$ cat src/rtl/gcd_stein_seq.sv
// rtl/gcd_stein_seq.sv - sequential binary (Stein) GCD engine with valid/ready handshakes
// One Stein step per clock; a single operand pair is in flight at a time.
module gcd_stein_seq #(
  parameter  int WIDTH = 8,
  localparam int KW    = $clog2(WIDTH + 1)
) (
  input  logic             clk,
  input  logic             rst,
  input  logic             in_valid,
  output logic             in_ready,
  input  logic [WIDTH-1:0] P,
  input  logic [WIDTH-1:0] Q,
  output logic             out_valid,
  input  logic             out_ready,
  output logic [WIDTH-1:0] R,
  output logic             busy
);

  typedef enum logic [1:0] {
    S_IDLE   = 2'd0,
    S_SHIFT  = 2'd1,
    S_REDUCE = 2'd2,
    S_DONE   = 2'd3
  } state_t;

  state_t           r_state;
  state_t           w_next;
  logic [WIDTH-1:0] r_a;
  logic [WIDTH-1:0] r_b;
  logic [KW-1:0]    r_k;
  logic [WIDTH-1:0] r_r;

  logic             w_zero_in;
  logic             w_both_even;
  logic             w_term;
  logic [WIDTH-1:0] w_a_minus_b;
  logic [WIDTH-1:0] w_b_minus_a;
  logic [WIDTH-1:0] w_result;

  assign w_zero_in   = (P == '0) || (Q == '0);
  assign w_both_even = !r_a[0] && !r_b[0];
  assign w_term      = (r_a == '0) || (r_b == '0);
  assign w_a_minus_b = r_a - r_b;
  assign w_b_minus_a = r_b - r_a;
  // The common power of two was stripped out of both operands, so this cannot overflow.
  assign w_result    = (r_a | r_b) << r_k;

  assign in_ready  = (r_state == S_IDLE);
  assign out_valid = (r_state == S_DONE);
  assign busy      = (r_state != S_IDLE);
  assign R         = r_r;

  always_ff @(posedge clk) begin
    if (!rst) begin
      r_state <= S_IDLE;
    end else begin
      r_state <= w_next;
    end
  end

  always_comb begin
    w_next = r_state;
    case (r_state)
      S_IDLE:   if (in_valid) w_next = w_zero_in ? S_DONE : S_SHIFT;
      S_SHIFT:  if (!w_both_even) w_next = S_REDUCE;
      S_REDUCE: if (w_term) w_next = S_DONE;
      S_DONE:   if (out_ready) w_next = S_IDLE;
      default:  w_next = S_IDLE;
    endcase
  end

  always_ff @(posedge clk) begin
    if (!rst) begin
      r_a <= '0;
      r_b <= '0;
      r_k <= '0;
      r_r <= '0;
    end else begin
      case (r_state)
        S_IDLE: begin
          if (in_valid) begin
            r_a <= P;
            r_b <= Q;
            r_k <= '0;
            if (w_zero_in) r_r <= P | Q;
          end
        end
        S_SHIFT: begin
          if (w_both_even) begin
            r_a <= r_a >> 1;
            r_b <= r_b >> 1;
            r_k <= r_k + KW'(1);
          end
        end
        S_REDUCE: begin
          // Subtract only larger-minus-smaller; the difference of two odds is even, hence the shift.
          if (w_term)            r_r <= w_result;
          else if (!r_a[0])      r_a <= r_a >> 1;
          else if (!r_b[0])      r_b <= r_b >> 1;
          else if (r_a >= r_b)   r_a <= w_a_minus_b >> 1;
          else                   r_b <= w_b_minus_a >> 1;
        end
        default: ;
      endcase
    end
  end

endmodule

$ cat config.mk
export PLATFORM = asap7
export DESIGN_NAME = gcd_stein_seq
export DESIGN_NICKNAME = d
export VERILOG_FILES = /design/src/rtl/gcd_stein_seq.sv
export SDC_FILE = /design/constraint.sdc
export NUM_CORES = 1
export LEC_CHECK = 0
export ABC_CLOCK_PERIOD_IN_PS = 630
export BUFFER_PORTS_ARGS = -buffer_cell BUFx2_ASAP7_75t_R
export CELL_PAD_IN_SITES_DETAIL_PLACEMENT = 0
export CELL_PAD_IN_SITES_GLOBAL_PLACEMENT = 2
export CORE_ASPECT_RATIO = 2
export CORE_MARGIN = 2
export CORE_UTILIZATION = 38
export CORNER = WC
export DETAILED_ROUTE_END_ITERATION = 10
export HOLD_SLACK_MARGIN = 3.0
export MAX_ROUTING_LAYER = M5
export PLACE_DENSITY = 0.78
export SLEW_MARGIN = 20
export SYNTH_ARGS = -nofsm -noshare
export SYNTH_HDL_FRONTEND = slang
export SYNTH_SLANG_ARGS = --single-unit
$ cat constraint.sdc
# times in ps, capacitances in fF
create_clock -name clk -period 630 [get_ports clk]
set_input_delay 126 -clock clk [delete_from_list [all_inputs] [get_ports clk]]
set_output_delay 126 -clock clk [all_outputs]
set_load 0.5 [all_outputs]
$ cat asap7_excerpts/config.mk
# From asap7/config.mk (excerpt)
# The design's config.mk overrides what is set with ?=.
export DONT_USE_CELLS          = *x1p*_ASAP7* *xp*_ASAP7*
export DONT_USE_CELLS          += SDF* ICG*
export IO_PLACER_H             ?= M4
export IO_PLACER_V             ?= M5
export PLACE_DENSITY ?= 0.60
export MIN_ROUTING_LAYER       ?= M2
export MIN_CLK_ROUTING_LAYER   ?= M4
export MAX_ROUTING_LAYER       ?= M7
$ cat asap7_excerpts/tech.lef
# From asap7/lef/asap7_tech_1x_201209.lef (excerpt)
LAYER M2
  TYPE ROUTING ;
  DIRECTION HORIZONTAL ;
  WIDTH 0.018 ;
  PITCH 0.045 0.036 ;
END M2
LAYER M3
  TYPE ROUTING ;
  DIRECTION VERTICAL ;
  PITCH 0.036 ;
  WIDTH 0.018 ;
END M3
LAYER M4
  TYPE ROUTING ;
  DIRECTION HORIZONTAL ;
  PITCH 0.048 ;
  WIDTH 0.024 ;
END M4
LAYER M5
  TYPE ROUTING ;
  DIRECTION VERTICAL ;
  PITCH 0.048 ;
  WIDTH 0.024 ;
END M5
LAYER M6
  TYPE ROUTING ;
  DIRECTION HORIZONTAL ;
  PITCH 0.064 ;
  WIDTH 0.032 ;
END M6
LAYER M7
  TYPE ROUTING ;
  DIRECTION VERTICAL ;
  PITCH 0.064 ;
  WIDTH 0.032 ;
  TYPE ROUTING ;
  DIRECTION VERTICAL ;
END M7
# From asap7/lef/asap7sc7p5t_28_R_1x_220121a.lef (excerpt)
SITE asap7sc7p5t
  CLASS CORE ;
  SIZE 0.054 BY 0.270 ;
END asap7sc7p5t
$ cat asap7_excerpts/setRC.tcl
# From asap7/setRC.tcl (excerpt)
# Resistance in kohm and capacitance in fF, per um of wire. Final timing uses extracted values instead.
set_layer_rc -layer M2 -resistance 4.62311E-02 -capacitance 1.84542E-01
set_layer_rc -layer M3 -resistance 3.63251E-02 -capacitance 1.53955E-01
set_layer_rc -layer M4 -resistance 2.03083E-02 -capacitance 1.89434E-01
set_layer_rc -layer M5 -resistance 1.93005E-02 -capacitance 1.71593E-01
set_layer_rc -layer M6 -resistance 1.18619E-02 -capacitance 1.76146E-01
set_layer_rc -layer M7 -resistance 1.25311E-02 -capacitance 1.47030E-01
set_wire_rc -signal -resistance 3.23151E-02 -capacitance 1.73323E-01
set_wire_rc -clock -resistance 5.13971E-02 -capacitance 1.44549E-01
$ cat asap7_excerpts/cells.lib
/* Parts of the Liberty data used for synthesis and timing (excerpt, values as in the source).
   Cells: for some kinds of gate, the type with the most total area after synthesis (run 1). Some
   cells of the worst setup path after layout (run 1) are included. Some of that path's arcs have
   their delay table, in full. The other tables are samples, cut to their first index points. Units
   and nominal conditions, the same in each file, are given once. Everything else is left out. */
/* asap7/lib/NLDM/asap7sc7p5t_AO_RVT_SS_nldm_211120.lib.gz */
library (asap7sc7p5t_AO_RVT_SS_nldm_211120) {
  delay_model : table_lookup;
  capacitive_load_unit (1,ff);
  leakage_power_unit : "1pW";
  time_unit : "1ps";
  voltage_unit : "1V";
  input_threshold_pct_fall : 50;
  input_threshold_pct_rise : 50;
  nom_temperature : 100;
  nom_voltage : 0.63;
  output_threshold_pct_fall : 50;
  output_threshold_pct_rise : 50;
  slew_lower_threshold_pct_fall : 10;
  slew_lower_threshold_pct_rise : 10;
  slew_upper_threshold_pct_fall : 90;
  slew_upper_threshold_pct_rise : 90;
  operating_conditions (PVT_0P63V_100C) {
    process : 1;
    temperature : 100;
    voltage : 0.63;
  }
  lu_table_template (delay_template_7x7_x1) {
    variable_1 : input_net_transition;
    variable_2 : total_output_net_capacitance;
  }
  cell (AO21x1_ASAP7_75t_R) {
    area : 0.08748;
    leakage_power () {
      value : 1595.57;
    }
    pin (Y) {
      direction : output;
      function : "(A1 * A2) + (B)";
      max_capacitance : 46.08;
      timing () {
        related_pin : "A1";
        timing_sense : positive_unate;
        timing_type : combinational;
        cell_rise (delay_template_7x7_x1) {
          index_1 ("5, 10, 20, 40, 80, 160, 320");
          index_2 ("0.72, 1.44, 2.88, 5.76, 11.52, 23.04, 46.08");
          values ( \
            "24.5304, 29.7503, 39.3674, 57.954, 94.8345, 168.413, 315.498", \
            "25.7857, 31.0087, 40.6244, 59.2217, 96.1066, 169.678, 316.783", \
            "28.2136, 33.4025, 43.0214, 61.6233, 98.5143, 172.119, 319.191", \
            "32.5675, 37.8214, 47.4855, 66.1337, 103.036, 176.653, 323.738", \
            "39.0299, 44.3527, 54.1674, 73.0159, 109.924, 183.499, 330.598", \
            "48.1095, 53.6806, 63.6344, 82.4647, 119.665, 193.247, 340.393", \
            "60.5537, 66.573, 76.9538, 95.9927, 133.193, 206.819, 354.409" \
          );
        }
      }
    }
    pin (A1) {
      direction : input;
      capacitance : 0.514506;
    }
    pin (A2) {
      direction : input;
      capacitance : 0.528252;
    }
    pin (B) {
      direction : input;
      capacitance : 0.529141;
    }
  }
}
/* asap7/lib/NLDM/asap7sc7p5t_OA_RVT_SS_nldm_211120.lib.gz */
library (asap7sc7p5t_OA_RVT_SS_nldm_211120) {
  cell (OA211x2_ASAP7_75t_R) {
    area : 0.11664;
    leakage_power () {
      value : 2244.72;
    }
    pin (Y) {
      direction : output;
      function : "(A1 * B * C) + (A2 * B * C)";
      max_capacitance : 92.16;
    }
    pin (A1) {
      direction : input;
      capacitance : 0.452518;
    }
    pin (A2) {
      direction : input;
      capacitance : 0.481403;
    }
    pin (B) {
      direction : input;
      capacitance : 0.364942;
    }
    pin (C) {
      direction : input;
      capacitance : 0.375156;
    }
  }
}
/* asap7/lib/NLDM/asap7sc7p5t_SEQ_RVT_SS_nldm_220123.lib */
library (asap7sc7p5t_SEQ_RVT_SS_nldm_220123) {
  lu_table_template (delay_template_7x7) {
    variable_1 : input_net_transition;
    variable_2 : total_output_net_capacitance;
  }
  power_lut_template (passive_power_template_7x1) {
    variable_1 : input_transition_time;
  }
  cell (DFFHQNx1_ASAP7_75t_R) {
    area : 0.2916;
    leakage_power () {
      value : 3148.24;
    }
    pin (QN) {
      direction : output;
      function : "IQN";
      max_capacitance : 46.08;
      timing () {
        related_pin : "CLK";
        timing_sense : non_unate;
        timing_type : rising_edge;
        cell_rise (delay_template_7x7) {
          index_1 ("5, 10, 20, 40, 80, 160, 320");
          index_2 ("0.72, 1.44, 2.88, 5.76, 11.52, 23.04, 46.08");
          values ( \
            "68.8935, 76.5347, 89.0468, 110.158, 148.157, 222.098, 369.315", \
            "70.7005, 78.3365, 90.8545, 111.962, 149.964, 223.905, 371.122", \
            "74.3807, 82.0118, 94.5251, 115.641, 153.635, 227.579, 374.803", \
            "81.1795, 88.81, 101.323, 122.435, 160.434, 234.392, 381.591", \
            "91.51, 99.1698, 111.686, 132.8, 170.79, 244.732, 391.961", \
            "106.218, 113.873, 126.389, 147.51, 185.513, 259.439, 406.666", \
            "126.752, 134.408, 146.944, 168.06, 206.058, 280.033, 427.459" \
          );
        }
      }
    }
    pin (CLK) {
      direction : input;
      capacitance : 0.446638;
      internal_power () {
        when : "(!D * !QN)";
        fall_power (passive_power_template_7x1) {
          index_1 ("5, 10");
          values ( \
            "0.451302, 0.449199" \
          );
        }
      }
    }
    pin (D) {
      direction : input;
      capacitance : 0.524726;
    }
    ff (IQN,IQNN) {
      clocked_on : "CLK";
      next_state : "!D";
    }
  }
}
/* asap7/lib/NLDM/asap7sc7p5t_SIMPLE_RVT_SS_nldm_211120.lib.gz */
library (asap7sc7p5t_SIMPLE_RVT_SS_nldm_211120) {
  lu_table_template (delay_template_7x7_x1) {
    variable_1 : input_net_transition;
    variable_2 : total_output_net_capacitance;
  }
  cell (AND2x2_ASAP7_75t_R) {
    area : 0.08748;
    leakage_power () {
      value : 2258.46;
    }
    pin (Y) {
      direction : output;
      function : "(A * B)";
      max_capacitance : 92.16;
    }
    pin (A) {
      direction : input;
      capacitance : 0.447496;
    }
    pin (B) {
      direction : input;
      capacitance : 0.490388;
    }
  }
  cell (NAND2x1_ASAP7_75t_R) {
    area : 0.08748;
    leakage_power () {
      value : 1019.9;
    }
    pin (Y) {
      direction : output;
      function : "(!A) + (!B)";
      max_capacitance : 46.08;
      timing () {
        related_pin : "A";
        timing_sense : negative_unate;
        timing_type : combinational;
        cell_rise (delay_template_7x7_x1) {
          index_1 ("5, 10, 20, 40, 80, 160, 320");
          index_2 ("0.72, 1.44, 2.88, 5.76, 11.52, 23.04, 46.08");
          values ( \
            "15.0962, 19.883, 29.2549, 47.7918, 84.6969, 158.391, 305.688", \
            "16.7544, 21.5823, 30.9931, 49.4975, 86.3887, 160.096, 307.408", \
            "20.3222, 25.1208, 34.5319, 53.1347, 90.0094, 163.691, 310.89", \
            "27.0473, 32.5429, 42.1174, 60.3528, 97.3364, 171.251, 318.23", \
            "36.5192, 44.0199, 56.3233, 75.6876, 112.783, 186.234, 333.076", \
            "49.6106, 59.9014, 76.6312, 102.907, 143.096, 216.843, 363.528", \
            "67.8863, 81.7722, 104.887, 140.586, 195.538, 278.349, 425.004" \
          );
        }
      }
    }
    pin (A) {
      direction : input;
      capacitance : 0.924899;
    }
    pin (B) {
      direction : input;
      capacitance : 0.924444;
    }
  }
}
Use of the excerpt's cells after synthesis (run 1).
Instances and area: DFFHQNx1 (count 30, total area 8.748 µm²); AO21x1 (count 57, total area 4.986 µm²); AND2x2 (count 33, total area 2.887 µm²); OA211x2 (count 24, total area 2.799 µm²); NAND2x1 (count 25, total area 2.187 µm²); types not in the excerpt (33) (count 243, total area 24.669 µm²); all cells (count 412, total area 46.277 µm²).

Cell delays on the worst setup path of the routed design (run 1). With extracted wires. A load is pins plus wire; the timer also models wire resistance, so a delay can differ from the table's value at that load.

Path type: register -> register. Launch clock arrival: 81.7 ps.

Arcs: DFFHQNx1 (arc CLK to QN, transitions rise to rise, wire delay to the input 0.0 ps, input transition 35.3 ps, load 6.26 fF, cell delay 123.8 ps, arrival at the output 205.6 ps); INVx1 (arc A to Y, transitions rise to fall, wire delay to the input 0.5 ps, input transition 106.7 ps, load 4.90 fF, cell delay 62.9 ps, arrival at the output 269.0 ps); AO21x1 (arc A1 to Y, transitions fall to fall, wire delay to the input 0.4 ps, input transition 75.8 ps, load 2.14 fF, cell delay 56.6 ps, arrival at the output 326.0 ps); NAND2x1 (arc A to Y, transitions fall to rise, wire delay to the input 0.1 ps, input transition 30.9 ps, load 2.84 fF, cell delay 38.3 ps, arrival at the output 364.4 ps); AO21x2 (arc A1 to Y, transitions rise to rise, wire delay to the input 0.5 ps, input transition 53.1 ps, load 4.41 fF, cell delay 51.5 ps, arrival at the output 416.4 ps); AO21x1 (arc A1 to Y, transitions rise to rise, wire delay to the input 0.5 ps, input transition 40.7 ps, load 2.43 fF, cell delay 44.5 ps, arrival at the output 461.4 ps); AO21x2 (arc A1 to Y, transitions rise to rise, wire delay to the input 0.3 ps, input transition 42.4 ps, load 12.67 fF, cell delay 74.7 ps, arrival at the output 536.4 ps); AO221x2 (arc C to Y, transitions rise to rise, wire delay to the input 4.7 ps, input transition 103.3 ps, load 0.68 fF, cell delay 56.2 ps, arrival at the output 597.3 ps); AND3x2 (arc B to Y, transitions rise to rise, wire delay to the input 0.1 ps, input transition 18.5 ps, load 0.56 fF, cell delay 39.9 ps, arrival at the output 637.3 ps).

Arrival time: 637.3 ps. Data required time: 690.4 ps. Setup slack: 53.1 ps.

==> metrics, run 1 <==
largest net degree at the start of global routing 31; outcome completed; first-pass GRT wire length 2100 µm; DIE WIDTH 11.8 µm; CP Data Required Time 690 ps; Tot Pwr 0.595 mW; # resized after CTS 0; Starting Density 0.389; DRT Pass-1 Iters 4; total setup buffers inserted after CTS 0; final hold violations 0; PD cells 11700 nW/µm²; DR WL/cell 2.65 µm; critical path launch point type flop; dpl ws 66.1 ps; Row Count 57; root cell of the clock tree BUFx4; fill count 644; register area share after synthesis 0.189; clock skew 5.75 ps; crit path kind flop to flop; Max-Cap Viols 0; Overflow after GRT 0; Max clock buf depth 2; Peak VDD IR 2.07 mV; # clock sinks 30; R2R setup slack 53 ps; CTS tree built; period utilization 0.916; Port Buffer Count 30; RSZ-0062 raised after global routing false; P&R area growth vs syn 9.42%; syn_area_per_cell 0.112 µm²; leak pwr 568 nW; via density per instance 7.28; residual DRC count 0; synthesized area 46.3 µm²; die height 19.6 µm; Nets 451; M3 WL 880 µm; post-synthesis net count 433; WHS 115 ps; CTS Buf Count 5; Slew Viols, Final 0; Period minus WS final 577 ps; final setup violation count 0; Die ar. 231 µm²; post-route ant nets 0; worst skew pair latency 82 ps; routed wl M4 93 µm; vias in the first global route 3611; DRT iter0 DRCs 98; CP Max Fanout 13; post-DP HPWL 1130 µm; WL M2 430 µm; distinct cell type count after synthesis 38; flops & latches, synth 30; Fin Setup TNS 0 ps; WL final 1440 µm; H-tree levels 2; Arr. time, crit path 637 ps; Least-Margin Pin Slew 189 ps; antenna fix cells 0; Worst setup EP type flop; Reg clk slew, reported paths 35 ps; slack of the critical path 53.1 ps; DR vias 3969; Total GRT Usage 0.0973; relative slew slack 0.408; Hold Buf Count CTS 0; Max Fclk 1730 MHz; routability cong. 0.630; Core Box Area 119 µm²; synthesis warning total 1; synthesized instance count 412; post-synth top area cell DFFHQNx1; share of cells above drive strength 1 0.418; HP Class flop to flop; I/O pin count 31; Synth area leaders DFFHQNx1 (19%), AO21x1 (11%), AND2x2 (6.2%), AND3x1 (6.2%), OA211x2 (6.0%); area share of the largest cell type after synthesis 0.189
## critical path: stages, from the launching register on
cell and delay [ps]:
DFFHQNx1 124, INVx1 63, AO21x1 57, NAND2x1 38
AO21x2 51, AO21x1 44, AO21x2 75, AO221x2 56
AND3x2 40
## layout make-up
| type | instances | area (µm²) | area share |
|---|---|---|---|
| multi-input cells | 307 | 32.3 | 0.638 |
| flip-flops and latches | 30 | 8.75 | 0.173 |
| repair buffers | 52 | 3.79 | 0.0749 |
| well taps | 114 | 3.32 | 0.0656 |
| inverters | 34 | 1.55 | 0.0305 |
| clock buffers | 8 | 0.904 | 0.0179 |
## logic make-up after synthesis
family	Yosys count	share of synthesized area
AO/OA/AOI/OAI	143	0.338
AND/OR/NAND/NOR	137	0.270
buffers and inverters	75	0.112
flip-flops	30	0.189
XOR/XNOR	19	0.0658
adder cells (fa/ha/maj)	8	0.0243
## Yosys cell counts
cell      number
AO221x1       16
AO221x2        1
BUFx12f        1
NOR2x1         6
BUFx4f         3
AND4x1         5
AO31x2         1
AND5x1         3
OA21x2        22
AND4x2         1
AND3x2         3
AND3x1        33
OR2x2          2
NAND3x1        2
XOR2x2         6
NAND2x1       25
AOI211x1       5
DFFHQNx1      30
MAJx2          7
XNOR2x2       13
FAx1           1
OR3x1         16
BUFx2         25
BUFx3          9
OR4x1          7
AO22x1         1
AO32x1         5
BUFx6f         3
INVx2          4
OA211x2       24
AOI21x1        4
OR5x1          1
AND2x2        33
OA222x2        1
AO21x1        57
INVx1         30
AO21x2         2
OAI21x1        4
## state kept, by name, summed over array words and instances (netlist names)
| signal | count |
|---|---|
| r_k | 4 |
| r_b | 8 |
| R | 8 |
| r_a | 8 |
| r_state | 2 |
## layer usage
metal  global-route usage  part of all wire  vias to the layer above
M6                      -                 0                        0
M7                      -                 0                        -
M3                  0.193              0.61                      229
M2                  0.125              0.30                     2197
M1                      -                 -                     1514
M5                 0.0197             0.027                        0
M4                 0.0134             0.064                       29
## power breakdown
part | switching [mW] | internal, mW
clock network | 0.0176 | 0.0198
logic | 0.221 | 0.237
registers | 0.0235 | 0.0755
## through the flow
stage	cell area [µm²]	utilization	instances
2_1_floorplan	46.3	-	412
3_3_place_gp	49.7	0.418	537
3_5_place_dp	49.7	0.418	537
4_1_cts	50.6	0.426	545
5_1_grt	50.6	0.426	545
6_report	50.6	0.426	545
## final timing paths
| path | depth (start not counted) | end | startpoint |
|---|---|---|---|
| min reg2reg | 3 | R[7] | R[7] |
| max reg2reg | 8 | r_b[5] | r_b[0] |
| max | 8 | r_b[5] | r_b[0] |
| min | 3 | R[7] | R[7] |
## placed cells by master, fill, tap and decap left out, drive strengths merged, types with 16 or more instances in the layout
master / synthesis / final
AO221: 17 / 17
INV: 34 / 34
OA211: 24 / 24
AO21: 59 / 59
OA21: 22 / 22
AND3: 36 / 36
BUF: 41 / 60
DFFHQN: 30 / 30
NAND2: 25 / 25
AND2: 33 / 33
OR3: 16 / 16
Note: power is estimated with default switching activity, not from simulation.
==> run 2, diff against run 1 <==
--- a/config.mk
+++ b/config.mk
@@ -16,7 +16,7 @@
 export DETAILED_ROUTE_END_ITERATION = 10
 export HOLD_SLACK_MARGIN = 3.0
 export MAX_ROUTING_LAYER = M5
-export PLACE_DENSITY = 0.78
+export PLACE_DENSITY = 0.94
 export SLEW_MARGIN = 20
 export SYNTH_ARGS = -nofsm -noshare
 export SYNTH_HDL_FRONTEND = slang
==> run 2 against run 1 <==
Clock-buffer cell count is 2 lower. Combinational power is essentially flat. Cell count down 0.73%. Total power is 2.3% lower. Critical path depth stayed put. First-iteration DRC count increased by 49%. Worst setup slack gained 2.1 ps. Routed wire length down 4.2%. Hold slack got worse by 3.1 ps. Register-to-register slack better by 2 ps. Largest cell class unchanged. Highest routed layer unchanged.
==> metrics, run 2 (same netlist as run 1, synthesis figures left out) <==
outcome completed; Max-Cap Viols 0 (unchanged); antenna fix cells 0 (unchanged); Reg area 8.75 µm² (unchanged); worst reg2reg path endpoint r_b[5]; CP Data Required Time 713 ps (+23 ps); Fin Setup TNS 0 ps (unchanged); residual DRC count 0 (unchanged); RSZ-0062 raised after global routing false; DRT iter0 DRCs 146 (+49%); leak pwr 560 nW (-1.4%); Reg2Reg Launch Point r_a[3]; Die ar. 231 µm² (unchanged); worst skew pair latency 81 ps (about the same); Arr. time, crit path 658 ps (+20 ps); final core utilization 0.423 (-0.00356); clock skew 5.56 ps (-0.192 ps); I/O pin count 31 (unchanged); Overflow after GRT 0 (unchanged); Hold EP r_b[3]; most frequent cells in the layout AO21x1 (57), BUFx2 (50), AND2x2 (33), AND3x1 (33); via density per instance 7.38 (+1.3%); Peak VDD IR 2.20 mV (+6.3%); worst reg2reg path depth 8 (unchanged); Total GRT Usage 0.0927 (-0.00462); share of cells above drive strength 1 0.412 (-0.00546); total setup buffers inserted after CTS 0 (unchanged); Hold Buf Count CTS 0 (unchanged); post-route ant nets 0 (unchanged); WL final 1380 µm (-4.2%); DRT Pass-1 Iters 4 (unchanged); first-pass GRT wire length 2030 µm (-3.4%); die height 19.6 µm (unchanged); vias in the first global route 3625 (+0.39%); DR WL/cell 2.56 µm (-3.5%); Max Fclk 1740 MHz (+0.37%); critical path launch point type flop; relative slew slack 0.436 (+0.0272); Nets 449 (-0.44%); P&R area growth vs syn 8.51%; commonest non-fill, non-tap cell in the layout AO21x1; crit path kind flop to flop; Starting Density 0.389 (unchanged); Reg clk slew, reported paths 32 ps (-3 ps); Worst setup EP type flop; hold path cells 2 (-1); CTS Buf Count 5 (unchanged); post-DP HPWL 1120 µm (-1.3%); CP Max Fanout 13 (unchanged); DR vias 3992 (+0.58%); Max clock buf depth 2 (unchanged); routability cong. 0.716 (+14%); HP Class flop to flop; final hold violations 0 (unchanged); Least-Margin Pin Slew 181 ps (-8.69 ps); Port Buffer Count 30 (unchanged); Period minus WS final 575 ps (-2.12 ps); R2R setup slack 55 ps (+2 ps); PD cells 11600 nW/µm² (-1.4%); # clock sinks 30 (unchanged); final setup violation count 0 (unchanged); root cell of the clock tree BUFx4; Slew Viols, Final 0 (unchanged); Core Box Area 119 µm² (unchanged); fill count 625 (-3.0%); H-tree levels 2 (unchanged); area of the multi-input gates 32.3 µm² (unchanged); # resized after CTS 0 (unchanged); hold_sp r_b[3]; CTS tree built; largest net degree at the start of global routing 32 (+3.2%); period utilization 0.912 (-0.00337); DIE WIDTH 11.8 µm (unchanged); Row Count 57 (unchanged)
[run 2: final cells by class]
type                    instances  area share
well taps                     114      0.0662
repair buffers                 50      0.0726
inverters                      34      0.0308
multi-input cells             307       0.644
flip-flops and latches         30       0.174
clock buffers                   6      0.0125
[run 2: power by group]
group / internal [mW] / switching (mW)
logic: 0.235 / 0.220
clock network: 0.0135 / 0.0156
registers: 0.0755 / 0.0209
[run 2: worst max-delay path by stage]
stage | from | endpoint | slack (ps)
finish | r_a[3] | r_b[5] | 55
detailed placement | r_a[3] | r_b[5] | 67
CTS | r_a[3] | r_b[5] | 66
floorplan | r_a[0] | r_b[5] | 76
global route | r_a[3] | r_b[5] | 47
global placement | r_a[3] | r_b[5] | 70
[run 2: routing by layer]
metal	track usage	part of all wire	routed length, µm	up-vias
M7	-	0	0	-
M2	0.111	0.28	383	2208
M3	0.181	0.60	825	230
M4	0.0136	0.068	94	46
M1	-	-	-	1508
M5	0.0318	0.057	79	0
M6	-	0	0	0
[run 2: worst max-delay path: stages, from the launching register on]
cell	delay (ps)
DFFHQNx1	137
INVx2	57
AO22x1	57
AO32x1	46
AO21x2	50
AO21x1	48
AO21x2	77
AO221x2	69
AND3x2	28
[run 2: through the flow]
step	std cells	hold WS [ps]	cell area (µm²)	setup WS, ps	total power [mW]
finish	541	112	50.2	55.2	0.581
global route	541	114	50.2	46.8	0.598
CTS	541	111	50.2	66.0	0.575
detailed placement	535	110	49.6	66.6	0.547
global placement	535	111	49.6	69.8	0.543
floorplan	412	113	46.3	75.9	0.507
==> run 3, diff against run 2 <==
--- a/config.mk
+++ b/config.mk
@@ -17,6 +17,7 @@
 export HOLD_SLACK_MARGIN = 3.0
 export MAX_ROUTING_LAYER = M5
 export PLACE_DENSITY = 0.94
+export REMOVE_ABC_BUFFERS = 1
 export SLEW_MARGIN = 20
 export SYNTH_ARGS = -nofsm -noshare
 export SYNTH_HDL_FRONTEND = slang
==> run 3 against run 2 <==
First-iteration DRC count down 18%. Cell area up 0.12%. Sequential cell count unchanged. Non-clock buffer count down 3. Total power up 0.75%. Critical path type unchanged. Routed wire length down 1.8%.
==> metrics, run 3 (same netlist as run 1, synthesis figures left out) <==
Period minus WS final 574 ps (-0.442 ps); Arr. time, crit path 635 ps (-23 ps); antenna fix cells 0 (unchanged); final instance area 50.3 µm² (+0.12%); HP Class flop to flop; relative slew slack 0.466 (+0.0305); dpl cell area 49.4 µm² (-0.44%); hold path cells 1 (-1); Post-Layout Cell Count 540 (-0.18%); WL M2 370 µm (-3.4%); most frequent cells in the layout AO21x1 (57), BUFx2 (48), AND2x2 (33), AND3x1 (33); final hold violations 0 (unchanged); critical path launch point type flop; CTS Buf Count 5 (unchanged); total setup buffers inserted after CTS 0 (unchanged); routability cong. 0.717 (+0.13%); clock skew 5.43 ps (-0.133 ps); die height 19.6 µm (unchanged); routing usage on M2 0.108 (-0.00265); root cell of the clock tree BUFx4; post-route ant nets 0 (unchanged); Post-Place Cells 532 (-0.56%); WL final 1360 µm (-1.8%); crit path kind flop to flop; P&R area growth vs syn 8.63%; Port Buffer Count 30 (unchanged); share of cells above drive strength 1 0.411 (-0.00138); H-tree levels 2 (unchanged); first-pass GRT wire length 2010 µm (-0.59%); I/O pin count 31 (unchanged); Max-Cap Viols 0 (unchanged); RSZ-0062 raised after global routing false; Starting Density 0.389 (unchanged); Peak VDD IR 1.87 mV (-15%); CP Max Fanout 13 (unchanged); leak pwr 562 nW (+0.36%); GR Util M3 0.175 (-0.00638); DRT iter0 DRCs 120 (-18%); WHS 111 ps (-0.781 ps); Least-Margin Pin Slew 171 ps (-9.75 ps); CTS tree built; final setup violation count 0 (unchanged); commonest non-fill, non-tap cell in the layout AO21x1; Overflow after GRT 0 (unchanged); Tot Pwr 0.585 mW (+0.75%); DIE WIDTH 11.8 µm (unchanged); worst reg2reg path depth 9 (+1); Reg clk slew, reported paths 30 ps (about the same); Worst setup EP type flop; gr busiest metal M3; Total GRT Usage 0.0903 (-0.00241); largest net degree at the start of global routing 28 (-13%); residual DRC count 0 (unchanged); worst skew pair latency 80 ps (about the same); DRT Pass-1 Iters 4 (unchanged); PD cells 11600 nW/µm² (+0.63%); M3 WL 795 µm (-3.6%); Row Count 57 (unchanged); Hold Buf Count CTS 0 (unchanged); GRT M4 Usage 0.00629 (-0.00733); # resized after CTS 0 (unchanged); Core Box Area 119 µm² (unchanged); vias in the first global route 3689 (+1.8%); CP Data Required Time 691 ps (-22 ps); Slew Viols, Final 0 (unchanged); # clock sinks 30 (unchanged); Max Fclk 1740 MHz (about the same); slack of the critical path 55.6 ps (+0.442 ps); DR WL/cell 2.51 µm (-1.6%); Die ar. 231 µm² (unchanged); dpl ws 60.4 ps (-6.12 ps); Max clock buf depth 2 (unchanged); routed wl M4 76 µm (-19%); post-DP HPWL 1110 µm (-1.1%); DR vias 4031 (+0.98%); outcome completed; via density per instance 7.46 (+1.2%); period utilization 0.912 (about the same); Nets 446 (-0.67%)
[run 3: power breakdown]
group	total, mW	switching (mW)	leakage [nW]	internal (mW)
clock network	0.0357	0.0159	15.3	0.0198
logic	0.447	0.212	465	0.234
registers	0.103	0.0273	81.7	0.0756
total	0.585	0.255	562	0.330
[run 3: metal layers]
layer | part of all wire | up-vias
M1 | - | 1504
M2 | 0.27 | 2210
M3 | 0.59 | 261
M4 | 0.056 | 56
M5 | 0.085 | 0
M6 | 0 | 0
M7 | 0 | -
[run 3: worst paths after layout]
kind | startpoint | endpoint | slack (ps)
min | r_b[0] | r_b[0] | 111
min reg2reg | r_b[0] | r_b[0] | 111
max reg2reg | r_a[0] | r_b[5] | 56
max | r_a[0] | r_b[5] | 56
[run 3: area by class of cell]
cell class | instances | area (µm²)
multi-input combinational | 307 | 32.3
fill | 644 | 68.6
inverter | 34 | 1.55
sequential | 30 | 8.75
timing repair buffer | 47 | 3.43
tap | 114 | 3.32
clock buffer | 8 | 0.904
[run 3: worst max-delay path, stage by stage (launching register included)]
cell	delay, ps
DFFHQNx1	84
BUFx2	64
AND4x2	61
AND5x1	63
OR3x1	40
AND2x2	41
AO21x1	31
AO21x2	68
AO221x2	57
AND3x2	40
[run 3: per-stage QoR]
step / utilization / TNS (ps)
3_3_place_gp: 0.415 / 0
2_1_floorplan: - / -329
5_1_grt: 0.423 / 0
6_report: 0.423 / 0
4_1_cts: 0.423 / 0
3_5_place_dp: 0.415 / 0
